<file path="src/rtl/alu_decode_stage.sv">
// alu_decode_stage: decodes a MIPS instruction word into the ALU control
// bundle for EX. A main output register and one skid register sit behind
// valid/ready handshakes, so back-pressure from EX never loses or repeats
// an instruction.

package alu_decode_pkg;

  typedef enum logic [3:0] {
    ALU_AND = 4'b0000,
    ALU_OR  = 4'b0001,
    ALU_ADD = 4'b0010,
    ALU_SUB = 4'b0110,
    ALU_SLT = 4'b0111,
    ALU_SLL = 4'b1000,
    ALU_SRL = 4'b1001,
    ALU_SRA = 4'b1010,
    ALU_LUI = 4'b1011,
    ALU_NOR = 4'b1100,
    ALU_XOR = 4'b1111
  } alu_op_e;

  typedef struct packed {
    alu_op_e     alu_control;
    logic [4:0]  shamt;
    logic [31:0] imm32;
    logic        use_imm;
    logic [4:0]  rs;
    logic [4:0]  rt;
    logic [4:0]  dest;
    logic        reg_write;
    logic        illegal;
  } bundle_t;

endpackage

module alu_decode_stage
  import alu_decode_pkg::*;
#(
  parameter int XLEN = 32
) (
  input  logic            clk,
  input  logic            rst_n,
  input  logic            flush,
  input  logic            in_valid,
  output logic            in_ready,
  input  logic [XLEN-1:0] instr,
  output logic            out_valid,
  input  logic            out_ready,
  output logic [3:0]      alu_control,
  output logic [4:0]      shamt,
  output logic [XLEN-1:0] imm32,
  output logic            use_imm,
  output logic [4:0]      rs,
  output logic [4:0]      rt,
  output logic [4:0]      dest,
  output logic            reg_write,
  output logic            illegal
);

  logic [5:0]  opcode;
  logic [5:0]  funct;
  logic [31:0] imm_sext;
  logic [31:0] imm_zext;
  bundle_t     dec;

  bundle_t     out_q;
  bundle_t     skid_q;
  logic        out_valid_q;
  logic        skid_valid_q;

  logic        in_fire;
  logic        out_fire;
  logic        out_free;

  assign opcode   = instr[31:26];
  assign funct    = instr[5:0];
  assign imm_sext = {{16{instr[15]}}, instr[15:0]};
  assign imm_zext = {16'h0000, instr[15:0]};

  // Combinational decode of the incoming instruction word.
  // NOTE: every field gets a default before the case so no path leaves a
  // field unassigned, which would otherwise infer a latch.
  always_comb begin
    dec             = '0;
    dec.alu_control = ALU_ADD;
    dec.rs          = instr[25:21];
    dec.rt          = instr[20:16];
    case (opcode)
      6'h00: begin
        dec.dest      = instr[15:11];
        dec.reg_write = 1'b1;
        case (funct)
          6'h00:        begin dec.alu_control = ALU_SLL; dec.shamt = instr[10:6]; end
          6'h02:        begin dec.alu_control = ALU_SRL; dec.shamt = instr[10:6]; end
          6'h03:        begin dec.alu_control = ALU_SRA; dec.shamt = instr[10:6]; end
          6'h20, 6'h21: dec.alu_control = ALU_ADD;
          6'h22, 6'h23: dec.alu_control = ALU_SUB;
          6'h24:        dec.alu_control = ALU_AND;
          6'h25:        dec.alu_control = ALU_OR;
          6'h26:        dec.alu_control = ALU_XOR;
          6'h27:        dec.alu_control = ALU_NOR;
          6'h2A, 6'h2B: dec.alu_control = ALU_SLT;
          default:      dec.illegal     = 1'b1;
        endcase
      end
      6'h08, 6'h09, 6'h23: begin
        dec.alu_control = ALU_ADD;
        dec.imm32       = imm_sext;
        dec.use_imm     = 1'b1;
        dec.dest        = instr[20:16];
        dec.reg_write   = 1'b1;
      end
      6'h0A: begin
        dec.alu_control = ALU_SLT;
        dec.imm32       = imm_sext;
        dec.use_imm     = 1'b1;
        dec.dest        = instr[20:16];
        dec.reg_write   = 1'b1;
      end
      6'h0C, 6'h0D, 6'h0E, 6'h0F: begin
        case (opcode[1:0])
          2'b00:   dec.alu_control = ALU_AND;
          2'b01:   dec.alu_control = ALU_OR;
          2'b10:   dec.alu_control = ALU_XOR;
          default: dec.alu_control = ALU_LUI;
        endcase
        // lui passes the raw 16 bits; the ALU applies the <<16.
        dec.imm32     = imm_zext;
        dec.use_imm   = 1'b1;
        dec.dest      = instr[20:16];
        dec.reg_write = 1'b1;
      end
      6'h2B: begin
        dec.alu_control = ALU_ADD;
        dec.imm32       = imm_sext;
        dec.use_imm     = 1'b1;
      end
      6'h04, 6'h05: begin
        // Branches compare rs against rt; the offset rides along in imm32.
        dec.alu_control = ALU_SUB;
        dec.imm32       = imm_sext;
      end
      default: dec.illegal = 1'b1;
    endcase
    // Illegal bundles are neutralised but still flow through the pipe.
    if (dec.illegal) begin
      dec.alu_control = ALU_ADD;
      dec.shamt       = '0;
      dec.imm32       = '0;
      dec.use_imm     = 1'b0;
      dec.dest        = '0;
      dec.reg_write   = 1'b0;
    end
  end

  // in_ready comes straight off the skid flop, so it is registered.
  assign in_ready = ~skid_valid_q;
  assign in_fire  = in_valid & in_ready;
  assign out_fire = out_valid_q & out_ready;
  assign out_free = out_fire | ~out_valid_q;

  // Valid bits and output payload: flush first, then drain skid, then accept.
  // NOTE: sequential state uses non-blocking assignments so every flop
  // samples the pre-edge values regardless of statement order.
  always_ff @(posedge clk or negedge rst_n) begin
    if (!rst_n) begin
      out_valid_q  <= 1'b0;
      skid_valid_q <= 1'b0;
      out_q        <= '0;
    end else if (flush) begin
      out_valid_q  <= 1'b0;
      skid_valid_q <= 1'b0;
    end else if (out_free) begin
      if (skid_valid_q) begin
        out_q        <= skid_q;
        out_valid_q  <= 1'b1;
        skid_valid_q <= 1'b0;
      end else if (in_fire) begin
        out_q       <= dec;
        out_valid_q <= 1'b1;
      end else begin
        out_valid_q <= 1'b0;
      end
    end else if (in_fire) begin
      skid_valid_q <= 1'b1;
    end
  end

  // Skid payload capture while the output is stalled.
  // NOTE: the skid data register has no reset; skid_valid_q qualifies it,
  // so its power-up contents are never observed.
  always_ff @(posedge clk) begin
    if (!flush && !out_free && in_fire) begin
      skid_q <= dec;
    end
  end

  assign out_valid   = out_valid_q;
  assign alu_control = out_q.alu_control;
  assign shamt       = out_q.shamt;
  assign imm32       = out_q.imm32;
  assign use_imm     = out_q.use_imm;
  assign rs          = out_q.rs;
  assign rt          = out_q.rt;
  assign dest        = out_q.dest;
  assign reg_write   = out_q.reg_write;
  assign illegal     = out_q.illegal;

endmodule

</file>
<file path="config.mk">
export PLATFORM = ihp-sg13g2
export DESIGN_NAME = alu_decode_stage
export DESIGN_NICKNAME = d
export VERILOG_FILES = /design/src/rtl/alu_decode_stage.sv
export SDC_FILE = /design/constraint.sdc
export NUM_CORES = 1
export LEC_CHECK = 0
export ABC_AREA = 1
export BUFFER_PORTS_ARGS = -buffer_cell sg13g2_buf_4
export CAP_MARGIN = 20
export CORE_MARGIN = 24
export CORE_UTILIZATION = 55
export CTS_CLUSTER_SIZE = 5
export DETAILED_ROUTE_END_ITERATION = 8
export GPL_TIMING_DRIVEN = 0
export PLACE_DENSITY_LB_ADDON = 0.05
export SLEW_MARGIN = 20
export SYNTH_ARGS = -nofsm -noshare
export SYNTH_HDL_FRONTEND = slang
export SYNTH_SLANG_ARGS = --single-unit
</file>
<file path="constraint.sdc">
create_clock -name clk -period 1.1 [get_ports clk]
set_clock_uncertainty 0.05 [all_clocks]
set_input_delay 0.165 -clock clk [delete_from_list [all_inputs] [get_ports clk]]
set_output_delay 0.165 -clock clk [all_outputs]
set_load 0.1 [all_outputs]
</file>
==> flow_summary_export.csv, run 1 <==
group,metric,value,unit
timing,worst_pin_slew,0.275,ns
power,seqPwrFrac,0.502,
min_path,worstHoldEndpoint,"out_valid$_DFFE_PN0P_",
cts,cts_tree,"built",
worst_setup_path,worstPathCellList,"nand2b_1 > nor2_2 > inv_2 > nor3_2 > buf_1 > buf_8 > nand3_1 > o21ai_1",
cts,clk_pin_slew,0.04,ns
status,outcome,"complete, but fails checks",
min_path,holdPathStages,5,
worst_setup_path,r2r_slack,-0.17,ns
min_path,hp-class,"in -> reg",
timing,relSlewSlack,0.890,
synth,synth_cells,530,
die,core_area,14300,µm²
worst_setup_path,worstSetupEndpointType,"flop",
worst_setup_path,crit_buf_inv,3,
power,power.switching,3.11,mW
power,p_clk_frac,0.203,
drt,drt.antenna.violating_nets,0,
cts,root_buffer,"buf_4",
drt,first_iter_violations,612,
worst_setup_path,critPathRequiredTime,1.24,ns
drt,vias,5346,
timing,timing.final.max_slew_violations,0,
synth,yosysWarnings,1,
worst_setup_path,reg2reg_depth,8,
placement,portBuffers,97,
die,die_y,171,µm
timing,fanout_violations,1,
cts,cts_max_path_buffers,2,
drt,drt_first_pass_iters,5,
worst_setup_path,crit_family,"simple AND/OR/NAND/NOR gates",
die,num_rows,31,
power,vdd_drop_max,18.3,mV
timing,finalHoldViolCount,0,
worst_setup_path,criticalPathCategory,"reg -> reg",
drt,drc,0,
timing,finalCritPeriodShare,1.15,
power,powerDensity,794,nW/µm²
worst_setup_path,slowest_stage,"dfrbpq_2",
die,tapCellCount,0,
drt,finalWirelength,28600,µm
synth,synth_seq_cells,90,
timing,setup_ws,-0.170,ns
worst_setup_path,path_max_fanout,8,
status,violations,"max-fanout violations, negative setup slack",
global_routing,overflow,0,
cts,cts_made_buffers,17,
drt,metal3_length,11100,µm
synth,netlist_area,8290,µm²
die,io_pins,98,
layout,diodes,0,
global_routing,antenna_found_initial,0,
power,leakagePower,242,nW
cts,cts_max_level,4,
synth,ys_seq_area_frac,0.532,
global_routing,track_usage,0.107,
power,swShare,0.292,
job,drv_cap,0,
timing,rsz0062_at_grt,"yes",
power,comb_power_share,0.295,
global_routing,grt_pass1_wl,34400,µm
worst_setup_path,cp.arrival,1.41,ns
worst_setup_path,timing.rr.start,"out_valid$_DFFE_PN0P_",
timing,setup_viol,88,
worst_setup_path,rr_endpoint,"skid_q[33]$_DFFE_PP_",
drt,via_per_inst,6.68,
timing,min_period,1.27,ns
power,p_int,7.54,mW
layout,area_growth,61.8,%
die,dieArea,29200,µm²
cts,insertion_delay,0.34,ns
drt,wl_per_cell,35.8,µm
die,die_width,171,µm
timing,max_freq,788,MHz
placement,preCtsSetupSlack,-0.648,ns
power,p_total,10.7,mW
layout,final_nets,824,
synth,ys_types,25,
global_routing,grt_max_degree,17,
drt,wl_metal2,14000,µm
die,start_util,0.578,
synth,synth_area_per_cell,15.6,µm²
drt,route.metal4.wl,3390,µm
placement,dp_hpwl,15400,µm
placement,gp_congestion,0.558,
min_path,worstHoldStart,"flush",
worst_setup_path,max_stage_delay,0.19,ns
layout,drive_gt1_frac,0.336,
cts,clock-sinks,90,
worst_setup_path,cp-start-kind,"flop",
global_routing,grt_pass1_vias,4879,
## stage by stage
stage	util	std cells	cell area [µm²]	hold WS (ns)	TNS (ns)
floorplan	-	573	8670	0.212	-3.82
finish	0.935	800	13400	0.0892	-6.46
global placement	0.703	670	10100	0.228	-5.76
CTS	0.865	786	12400	0.0518	-4.35
detailed placement	0.723	710	10400	0.232	-36.63
global route	0.935	800	13400	0.0692	-10.75
## tightest hold or removal path, stage by stage
cell	delay, ns
buf_4	0.07
nor2_2	0.04
inv_2	0.03
buf_1	0.07
nand2_1	0.06
## power by group through the flow
stage / clock network (mW) / registers (mW) / logic, mW
2_1_floorplan: 0 / 6.08 / 0.834
3_3_place_gp: 0 / 5.31 / 2.26
3_5_place_dp: 0 / 5.32 / 2.34
4_1_cts: 2.11 / 5.28 / 2.75
5_1_grt: 2.30 / 5.38 / 3.25
6_report: 2.16 / 5.35 / 3.14
## synthesized netlist by cell type, drive strengths merged
library cell   n  area, µm²
nand3         53        481
nor2          21        160
a21o           2       25.4
o21ai         55        499
nand3b         1       12.7
nand2         94        762
nor2b          4       39.9
mux2          15        272
a22oi         23        250
tiehi          1       7.26
nand2b         4       36.3
dfrbpq        90       4410
inv           76        432
nor3           3       34.5
a21oi         42        381
buf           46        488
## how the worst max path moves through the flow
stage                           endpoint  slack [ns]  cells past startpoint                   from
floorplan                      imm32[17]       -0.09                      1  imm32[30]$_DFFE_PN0P_
global placement     dest[1]$_DFFE_PN0P_       -0.14                     11              instr[26]
detailed placement  skid_q[55]$_DFFE_PP_       -0.65                     10              out_ready
CTS                 skid_q[55]$_DFFE_PP_       -0.15                      9  out_valid$_DFFE_PN0P_
global route         skid_q[0]$_DFFE_PP_       -0.21                     11  out_valid$_DFFE_PN0P_
finish              skid_q[33]$_DFFE_PP_       -0.17                      8  out_valid$_DFFE_PN0P_
## what timing repair did
item | in CTS | in global routing
setup buffers | 30 | 15
hold endpoints to repair | 47 | 0
resized for setup | 112 | 103
hold buffers | 27 | 0
pin swaps | 8 | 32
endpoints found under the setup margin | 101 | 109
## logic make-up (layout without fill, tap and decap cells)
| family | count (synthesis) | after routing | synth area share |
|---|---|---|---|
| AND/OR/NAND/NOR | 180 | 180 | 0.184 |
| AO/OA/AOI/OAI | 122 | 122 | 0.139 |
| buffers and inverters | 122 | 349 | 0.111 |
| flip-flops | 90 | 90 | 0.532 |
| multiplexers | 15 | 15 | 0.0328 |
| other | 1 | 44 | 0.000876 |
## layout by cell type (no fill, tap or decap), types with 27 or more instances in the layout
cell            n
dfrbpq_1       87
buf_4          86
inv_1          72
nand2_1        62
o21ai_1        55
buf_1          55
nand3_1        53
buf_8          46
tiehi          44
buf_16         38
nand2_2        32
a21oi_2        32
dlygate4sd3_1  27
## flip-flops by register name (all words and copies together), names as in the netlist, 4 cells and up
| signal | count |
|---|---|
| skid_q | 44 |
| imm32 | 17 |
| dest | 5 |
| rs | 5 |
| rt | 5 |
| shamt | 5 |
| alu_control | 4 |
## per-layer routing
metal   track usage  share of wire
Metal5            0         0.0046
Metal4      0.00886           0.12
Metal3        0.160           0.39
Metal2        0.272           0.49
## layout make-up
class                           instances  area (µm²)
Buffer                                 43        1090
Sequential cell                        90        4410
Tie cell                               44         319
Clock inverter                          6        32.7
Timing Repair Buffer                  198        3490
Fill cell                             287         929
Clock buffer                           26         457
Multi-Input combinational cell        317        3180
Inverter                               76         439
Power figures use the tool's default switching activity.
==> run 2, diff against run 1 <==
--- a/config.mk
+++ b/config.mk
@@ -10,11 +10,11 @@
 export CAP_MARGIN = 20
 export CORE_MARGIN = 24
 export CORE_UTILIZATION = 55
+export CTS_BUF_LIST = sg13g2_buf_4 sg13g2_buf_8
 export CTS_CLUSTER_SIZE = 5
 export DETAILED_ROUTE_END_ITERATION = 8
 export GPL_TIMING_DRIVEN = 0
 export PLACE_DENSITY_LB_ADDON = 0.05
-export SLEW_MARGIN = 20
 export SYNTH_ARGS = -nofsm -noshare
 export SYNTH_HDL_FRONTEND = slang
 export SYNTH_SLANG_ARGS = --single-unit
==> run 2 against run 1 <==
Die area unchanged. Via count increased by 9.6%. Clock power about the same. Total power increased by 1.8%. Sequential cell count unchanged. Worst hold slack improved by 0.0050 ns. Routed wire length increased by 20%. Core utilization increased by 3.5 points. First-iteration DRC count increased by 49%. Largest power group unchanged. The flow still finishes with violations (max-fanout violations, negative setup slack). Cell area increased by 3.8%. Critical endpoint is now skid_q[28]$_DFFE_PP_. Critical path type unchanged.
==> flow_summary_export.csv, run 2 (synthesis results as in run 1) <==
group,metric,value,unit
status,outcome,"complete, but fails checks",
status,violations,"max-fanout violations, negative setup slack",
power,powerDensity,779,nW/µm²
die,io_pins,98,
drt,drt_first_pass_iters,5,
worst_setup_path,crit_start,"out_valid$_DFFE_PN0P_",
min_path,holdPathStages,5,
timing,fin_setup_tns,-11.23,ns
worst_setup_path,cp-start-kind,"flop",
drt,drc,0,
global_routing,track_usage,0.109,
power,seqPwrFrac,0.495,
timing,max_freq,745,MHz
die,die_width,171,µm
min_path,hp-class,"in -> reg",
worst_setup_path,path_max_fanout,8,
global_routing,grt_max_degree,17,
timing,worst_pin_slew,0.305,ns
layout,area_growth,67.9,%
power,power.switching,3.31,mW
timing,min_period,1.34,ns
layout,final_nets,843,
worst_setup_path,critPathRequiredTime,1.25,ns
layout,stdcell_count,819,
cts,cts_max_path_buffers,2,
timing,relSlewSlack,0.878,
timing,setup_viol,97,
die,die_y,171,µm
job,drv_cap,0,
timing,holdWs,0.0942,ns
worst_setup_path,cp.arrival,1.49,ns
layout,largest_register_ffs,44,
worst_setup_path,r2r_slack,-0.24,ns
timing,finalHoldViolCount,0,
drt,finalWirelength,34300,µm
worst_setup_path,crit_end,"skid_q[28]$_DFFE_PP_",
power,leakagePower,243,nW
layout,diodes,0,
timing,setup_ws,-0.241,ns
timing,fanout_violations,1,
die,start_util,0.578,
placement,portBuffers,97,
global_routing,grt_pass1_wl,35100,µm
cts,cts_tree,"built",
power,comb_power_share,0.304,
timing,rsz0062_at_grt,"yes",
drt,first_iter_violations,914,
placement,preCtsSetupSlack,-0.648,ns
power,p_int,7.54,mW
cts,root_buffer,"buf_4",
cts,clk_pin_slew,0.04,ns
power,swShare,0.305,
worst_setup_path,reg2reg_depth,10,
global_routing,antenna_found_initial,0,
timing,timing.final.max_slew_violations,0,
power,vdd_drop_max,8.90,mV
drt,drt.antenna.violating_nets,0,
drt,wl_per_cell,41.9,µm
cts,cts_max_level,4,
global_routing,overflow,0,
drt,vias,5858,
placement,dp_hpwl,15400,µm
layout,final_common_cell,"dfrbpq_1",
die,dieArea,29200,µm²
drt,via_per_inst,7.15,
worst_setup_path,rr_endpoint,"skid_q[28]$_DFFE_PP_",
layout,drive_gt1_frac,0.343,
cts,insertion_delay,0.35,ns
die,num_rows,31,
die,core_area,14300,µm²
layout,final_cell_mix,"87 x dfrbpq_1, 86 x buf_4, 81 x inv_1",
cts,cts_made_buffers,17,
worst_setup_path,timing.rr.start,"out_valid$_DFFE_PN0P_",
layout,top_register,"skid_q",
power,p_clk_frac,0.201,
global_routing,grt_pass1_vias,4888,
timing,finalCritPeriodShare,1.22,
worst_setup_path,criticalPathCategory,"reg -> reg",
placement,gp_congestion,0.558,
placement,dp_cells,710,
worst_setup_path,worstSetupEndpointType,"flop",
die,tapCellCount,0,
cts,clock-sinks,90,
[run 2: cell types whose count changed in the layout (fill, tap and decap cells not counted), sizes merged]
cell	delta
buf	+10
inv	+9
[run 2: worst max-delay path, cell delays in order, from the launching register on]
cell,delay [ns]
dfrbpq_2,0.19
nand2b_1,0.10
nor2_2,0.08
inv_2,0.05
nor3_2,0.18
buf_8,0.14
buf_16,0.08
buf_8,0.07
buf_16,0.07
buf_16,0.07
o21ai_1,0.12
[run 2: final cells by class]
class / count / area, µm²
inverter: 76 / 439
clock inverter: 15 / 81.6
timing repair buffer: 216 / 3900
buffer: 44 / 1200
tie: 44 / 319
fill: 166 / 425
clock buffer: 17 / 392
sequential: 90 / 4410
multi-input combinational: 317 / 3170
[run 2: worst min-delay path by stage]
stage	startpoint	to	slack [ns]
floorplan	rst_n	alu_control[0]$_DFFE_PN0P_	0.21
global placement	skid_q[11]$_DFFE_PP_	skid_q[11]$_DFFE_PP_	0.23
detailed placement	skid_q[14]$_DFFE_PP_	skid_q[14]$_DFFE_PP_	0.23
CTS	flush	out_valid$_DFFE_PN0P_	0.05
global route	flush	out_valid$_DFFE_PN0P_	0.08
finish	flush	out_valid$_DFFE_PN0P_	0.09
[run 2: power groups by stage]
stage	combinational (mW)	sequential, mW	clock [mW]
after detailed placement	2.34	5.32	0
after global placement	2.26	5.31	0
after CTS	2.75	5.28	2.05
after global routing	3.39	5.40	2.27
after floorplan	0.834	6.08	0
final	3.30	5.37	2.17
[run 2: timing repair]
action,in CTS,in global routing
endpoints found under the setup margin,101,108
hold buffers,27,0
cloned,0,0
pin swaps,8,46
gates resized for setup,110,128
setup buffers,30,33
hold endpoints to repair,47,0
[run 2: metrics by stage]
step                utilization  instance area, µm²  total power, mW
floorplan                     -                8670             6.91
global placement          0.703               10100             7.57
detailed placement        0.723               10400             7.66
CTS                       0.864               12400             10.1
global route              0.970               13900             11.1
finish                    0.970               13900             10.8
[run 2: layer usage]
| layer | GRT usage | up-vias | routed length [µm] |
|---|---|---|---|
| Metal5 | 0 | - | 280 |
| Metal4 | 0.0117 | 55 | 5740 |
| Metal3 | 0.163 | 717 | 12600 |
| Metal2 | 0.276 | 2767 | 15700 |
| Metal1 | - | 2319 | - |
==> run 3, diff against run 2 <==
--- a/config.mk
+++ b/config.mk
@@ -9,7 +9,7 @@
 export BUFFER_PORTS_ARGS = -buffer_cell sg13g2_buf_4
 export CAP_MARGIN = 20
 export CORE_MARGIN = 24
-export CORE_UTILIZATION = 55
+export CORE_UTILIZATION = 40
 export CTS_BUF_LIST = sg13g2_buf_4 sg13g2_buf_8
 export CTS_CLUSTER_SIZE = 5
 export DETAILED_ROUTE_END_ITERATION = 8
==> run 3 against run 2 <==
The flow still finishes with violations (max-fanout violations, negative setup slack). Worst hold slack got worse by 0.032 ns. Count of clock-buffer cells in the layout unchanged. Worst setup slack improved by 0.13 ns. Sequential power decreased by 1%. Die area increased by 26%. Register-to-register slack improved by 0.13 ns. First-iteration DRC count decreased by 77%. Largest power group unchanged. Critical path depth decreased by 1.
==> flow_summary_export.csv, run 3 (synthesis results as in run 1) <==
group,metric,value,unit
status,outcome,"complete, but fails checks",
status,violations,"max-fanout violations, negative setup slack",
drt,drt_first_pass_iters,4,
worst_setup_path,critPathRequiredTime,1.16,ns
layout,stdcell_count,794,
timing,worst_pin_slew,0.281,ns
layout,final_common_cell,"buf_4",
global_routing,track_usage,0.0824,
die,die_width,192,µm
drt,drt.antenna.violating_nets,0,
worst_setup_path,rr_endpoint,"skid_q[55]$_DFFE_PP_",
global_routing,antenna_found_initial,0,
drt,finalWirelength,22800,µm
die,tapCellCount,0,
cts,ctsHoldBuffers,0,
layout,drive_gt1_frac,0.341,
cts,cts_tree,"built",
cts,clock-sinks,90,
die,dieArea,36800,µm²
drt,wl_per_cell,28.7,µm
power,leakagePower,575,nW
placement,portBuffers,97,
worst_setup_path,path_max_fanout,8,
die,core_area,20100,µm²
placement,dp_hpwl,16500,µm
timing,fanout_violations,1,
timing,finalCritPeriodShare,1.10,
die,die_y,192,µm
drt,via_per_inst,5.63,
layout,diodes,0,
die,num_rows,37,
cts,cts_max_level,4,
cts,cts_max_path_buffers,2,
min_path,hp-class,"in -> reg",
timing,min_period,1.21,ns
timing,setup_viol,54,
worst_setup_path,criticalPathCategory,"reg -> reg",
layout,final_cell_mix,"96 x buf_4, 88 x dfrbpq_1, 76 x buf_1",
drt,metal3_length,10400,µm
drt,vias,4468,
die,start_util,0.413,
power,vdd_drop_max,9.21,mV
worst_setup_path,crit_start,"out_valid$_DFFE_PN0P_",
timing,timing.final.max_slew_violations,0,
global_routing,grt_max_degree,17,
cts,insertion_delay,0.23,ns
drt,routed.top_layer,"Metal4",
worst_setup_path,worstSetupEndpointType,"flop",
layout,area_growth,54.7,%
layout,top_register,"skid_q",
global_routing,overflow,0,
timing,finalHoldViolCount,0,
cts,cts_made_buffers,17,
placement,dp_cells,710,
cts,clk_pin_slew,0.03,ns
timing,max_freq,829,MHz
timing,setup_ws,-0.107,ns
die,io_pins,98,
min_path,holdPathStages,3,
drt,drc,0,
job,drv_cap,0,
placement,gp_congestion,0.555,
cts,root_buffer,"buf_8",
drt,wl_metal2,11500,µm
worst_setup_path,cp.arrival,1.27,ns
layout,final_nets,827,
min_path,worstHoldEndpoint,"skid_q[24]$_DFFE_PP_",
global_routing,grt_pass1_wl,33400,µm
timing,rsz0062_at_grt,"yes",
timing,relSlewSlack,0.888,
power,powerDensity,780,nW/µm²
global_routing,grt_pass1_vias,4731,
drt,route.metal4.wl,839,µm
worst_setup_path,timing.rr.start,"out_valid$_DFFE_PN0P_",
layout,largest_register_ffs,44,
timing,fin_setup_tns,-2.79,ns
worst_setup_path,reg2reg_depth,9,
min_path,worstHoldStart,"instr[6]",
worst_setup_path,cp-start-kind,"flop",
worst_setup_path,r2r_slack,-0.11,ns
drt,first_iter_violations,212,
## run 3: cell type report
type,instances,area (µm²)
flip-flops and latches,90,4410
clock buffers,17,401
fillers,1003,7240
clock inverters,6,32.7
plain buffers,42,826
tie cells,44,319
inverters,76,452
repair buffers,202,3200
multi-input cells,317,3180
## run 3: critical path: stages, from the launching register on
cell      delay, ns
dfrbpq_2       0.18
nand2b_1       0.08
nor2_2         0.06
inv_2          0.04
nor3_2         0.18
buf_8          0.13
buf_16         0.07
buf_16         0.06
buf_16         0.07
mux2_1         0.15
## run 3: how the worst max path moves through the flow
stage	end	slack (ns)	depth (start not counted)
after CTS	skid_q[55]$_DFFE_PP_	-0.11	9
final	skid_q[55]$_DFFE_PP_	-0.11	9
after detailed placement	skid_q[55]$_DFFE_PP_	-0.63	10
after global placement	dest[4]$_DFFE_PN0P_	-0.18	11
after global routing	skid_q[55]$_DFFE_PP_	-0.18	9
after floorplan	imm32[17]	-0.09	1
## run 3: power by group
group	internal (mW)	total [mW]	switching, mW
Clock	1.14	2.02	0.878
Sequential	5.10	5.31	0.208
Combinational	0.943	2.67	1.73
## run 3: layer usage
metal | up-vias | global-route usage
Metal5 | - | 0
Metal4 | 0 | 0.000488
Metal3 | 97 | 0.138
Metal2 | 2098 | 0.198
Metal1 | 2273 | -
## run 3: per-stage QoR
| step | worst slack (ns) | util | hold WS [ns] | power [mW] | instance area (µm²) |
|---|---|---|---|---|---|
| 6_report | -0.107 | 0.639 | 0.0618 | 10.0 | 12800 |
| 5_1_grt | -0.185 | 0.639 | 0.0469 | 10.3 | 12800 |
| 4_1_cts | -0.111 | 0.609 | 0.0532 | 9.94 | 12200 |
| 3_5_place_dp | -0.628 | 0.516 | 0.230 | 7.68 | 10400 |
| 3_3_place_gp | -0.176 | 0.502 | 0.229 | 7.62 | 10100 |
| 2_1_floorplan | -0.0926 | - | 0.212 | 6.91 | 8670 |
## run 3: what timing repair did
item / 4_1_cts / 5_1_grt
pin swaps: 27 / 30
setup buffers: 56 / 28
gates resized for setup: 138 / 68
endpoints found under the setup margin: 97 / 95
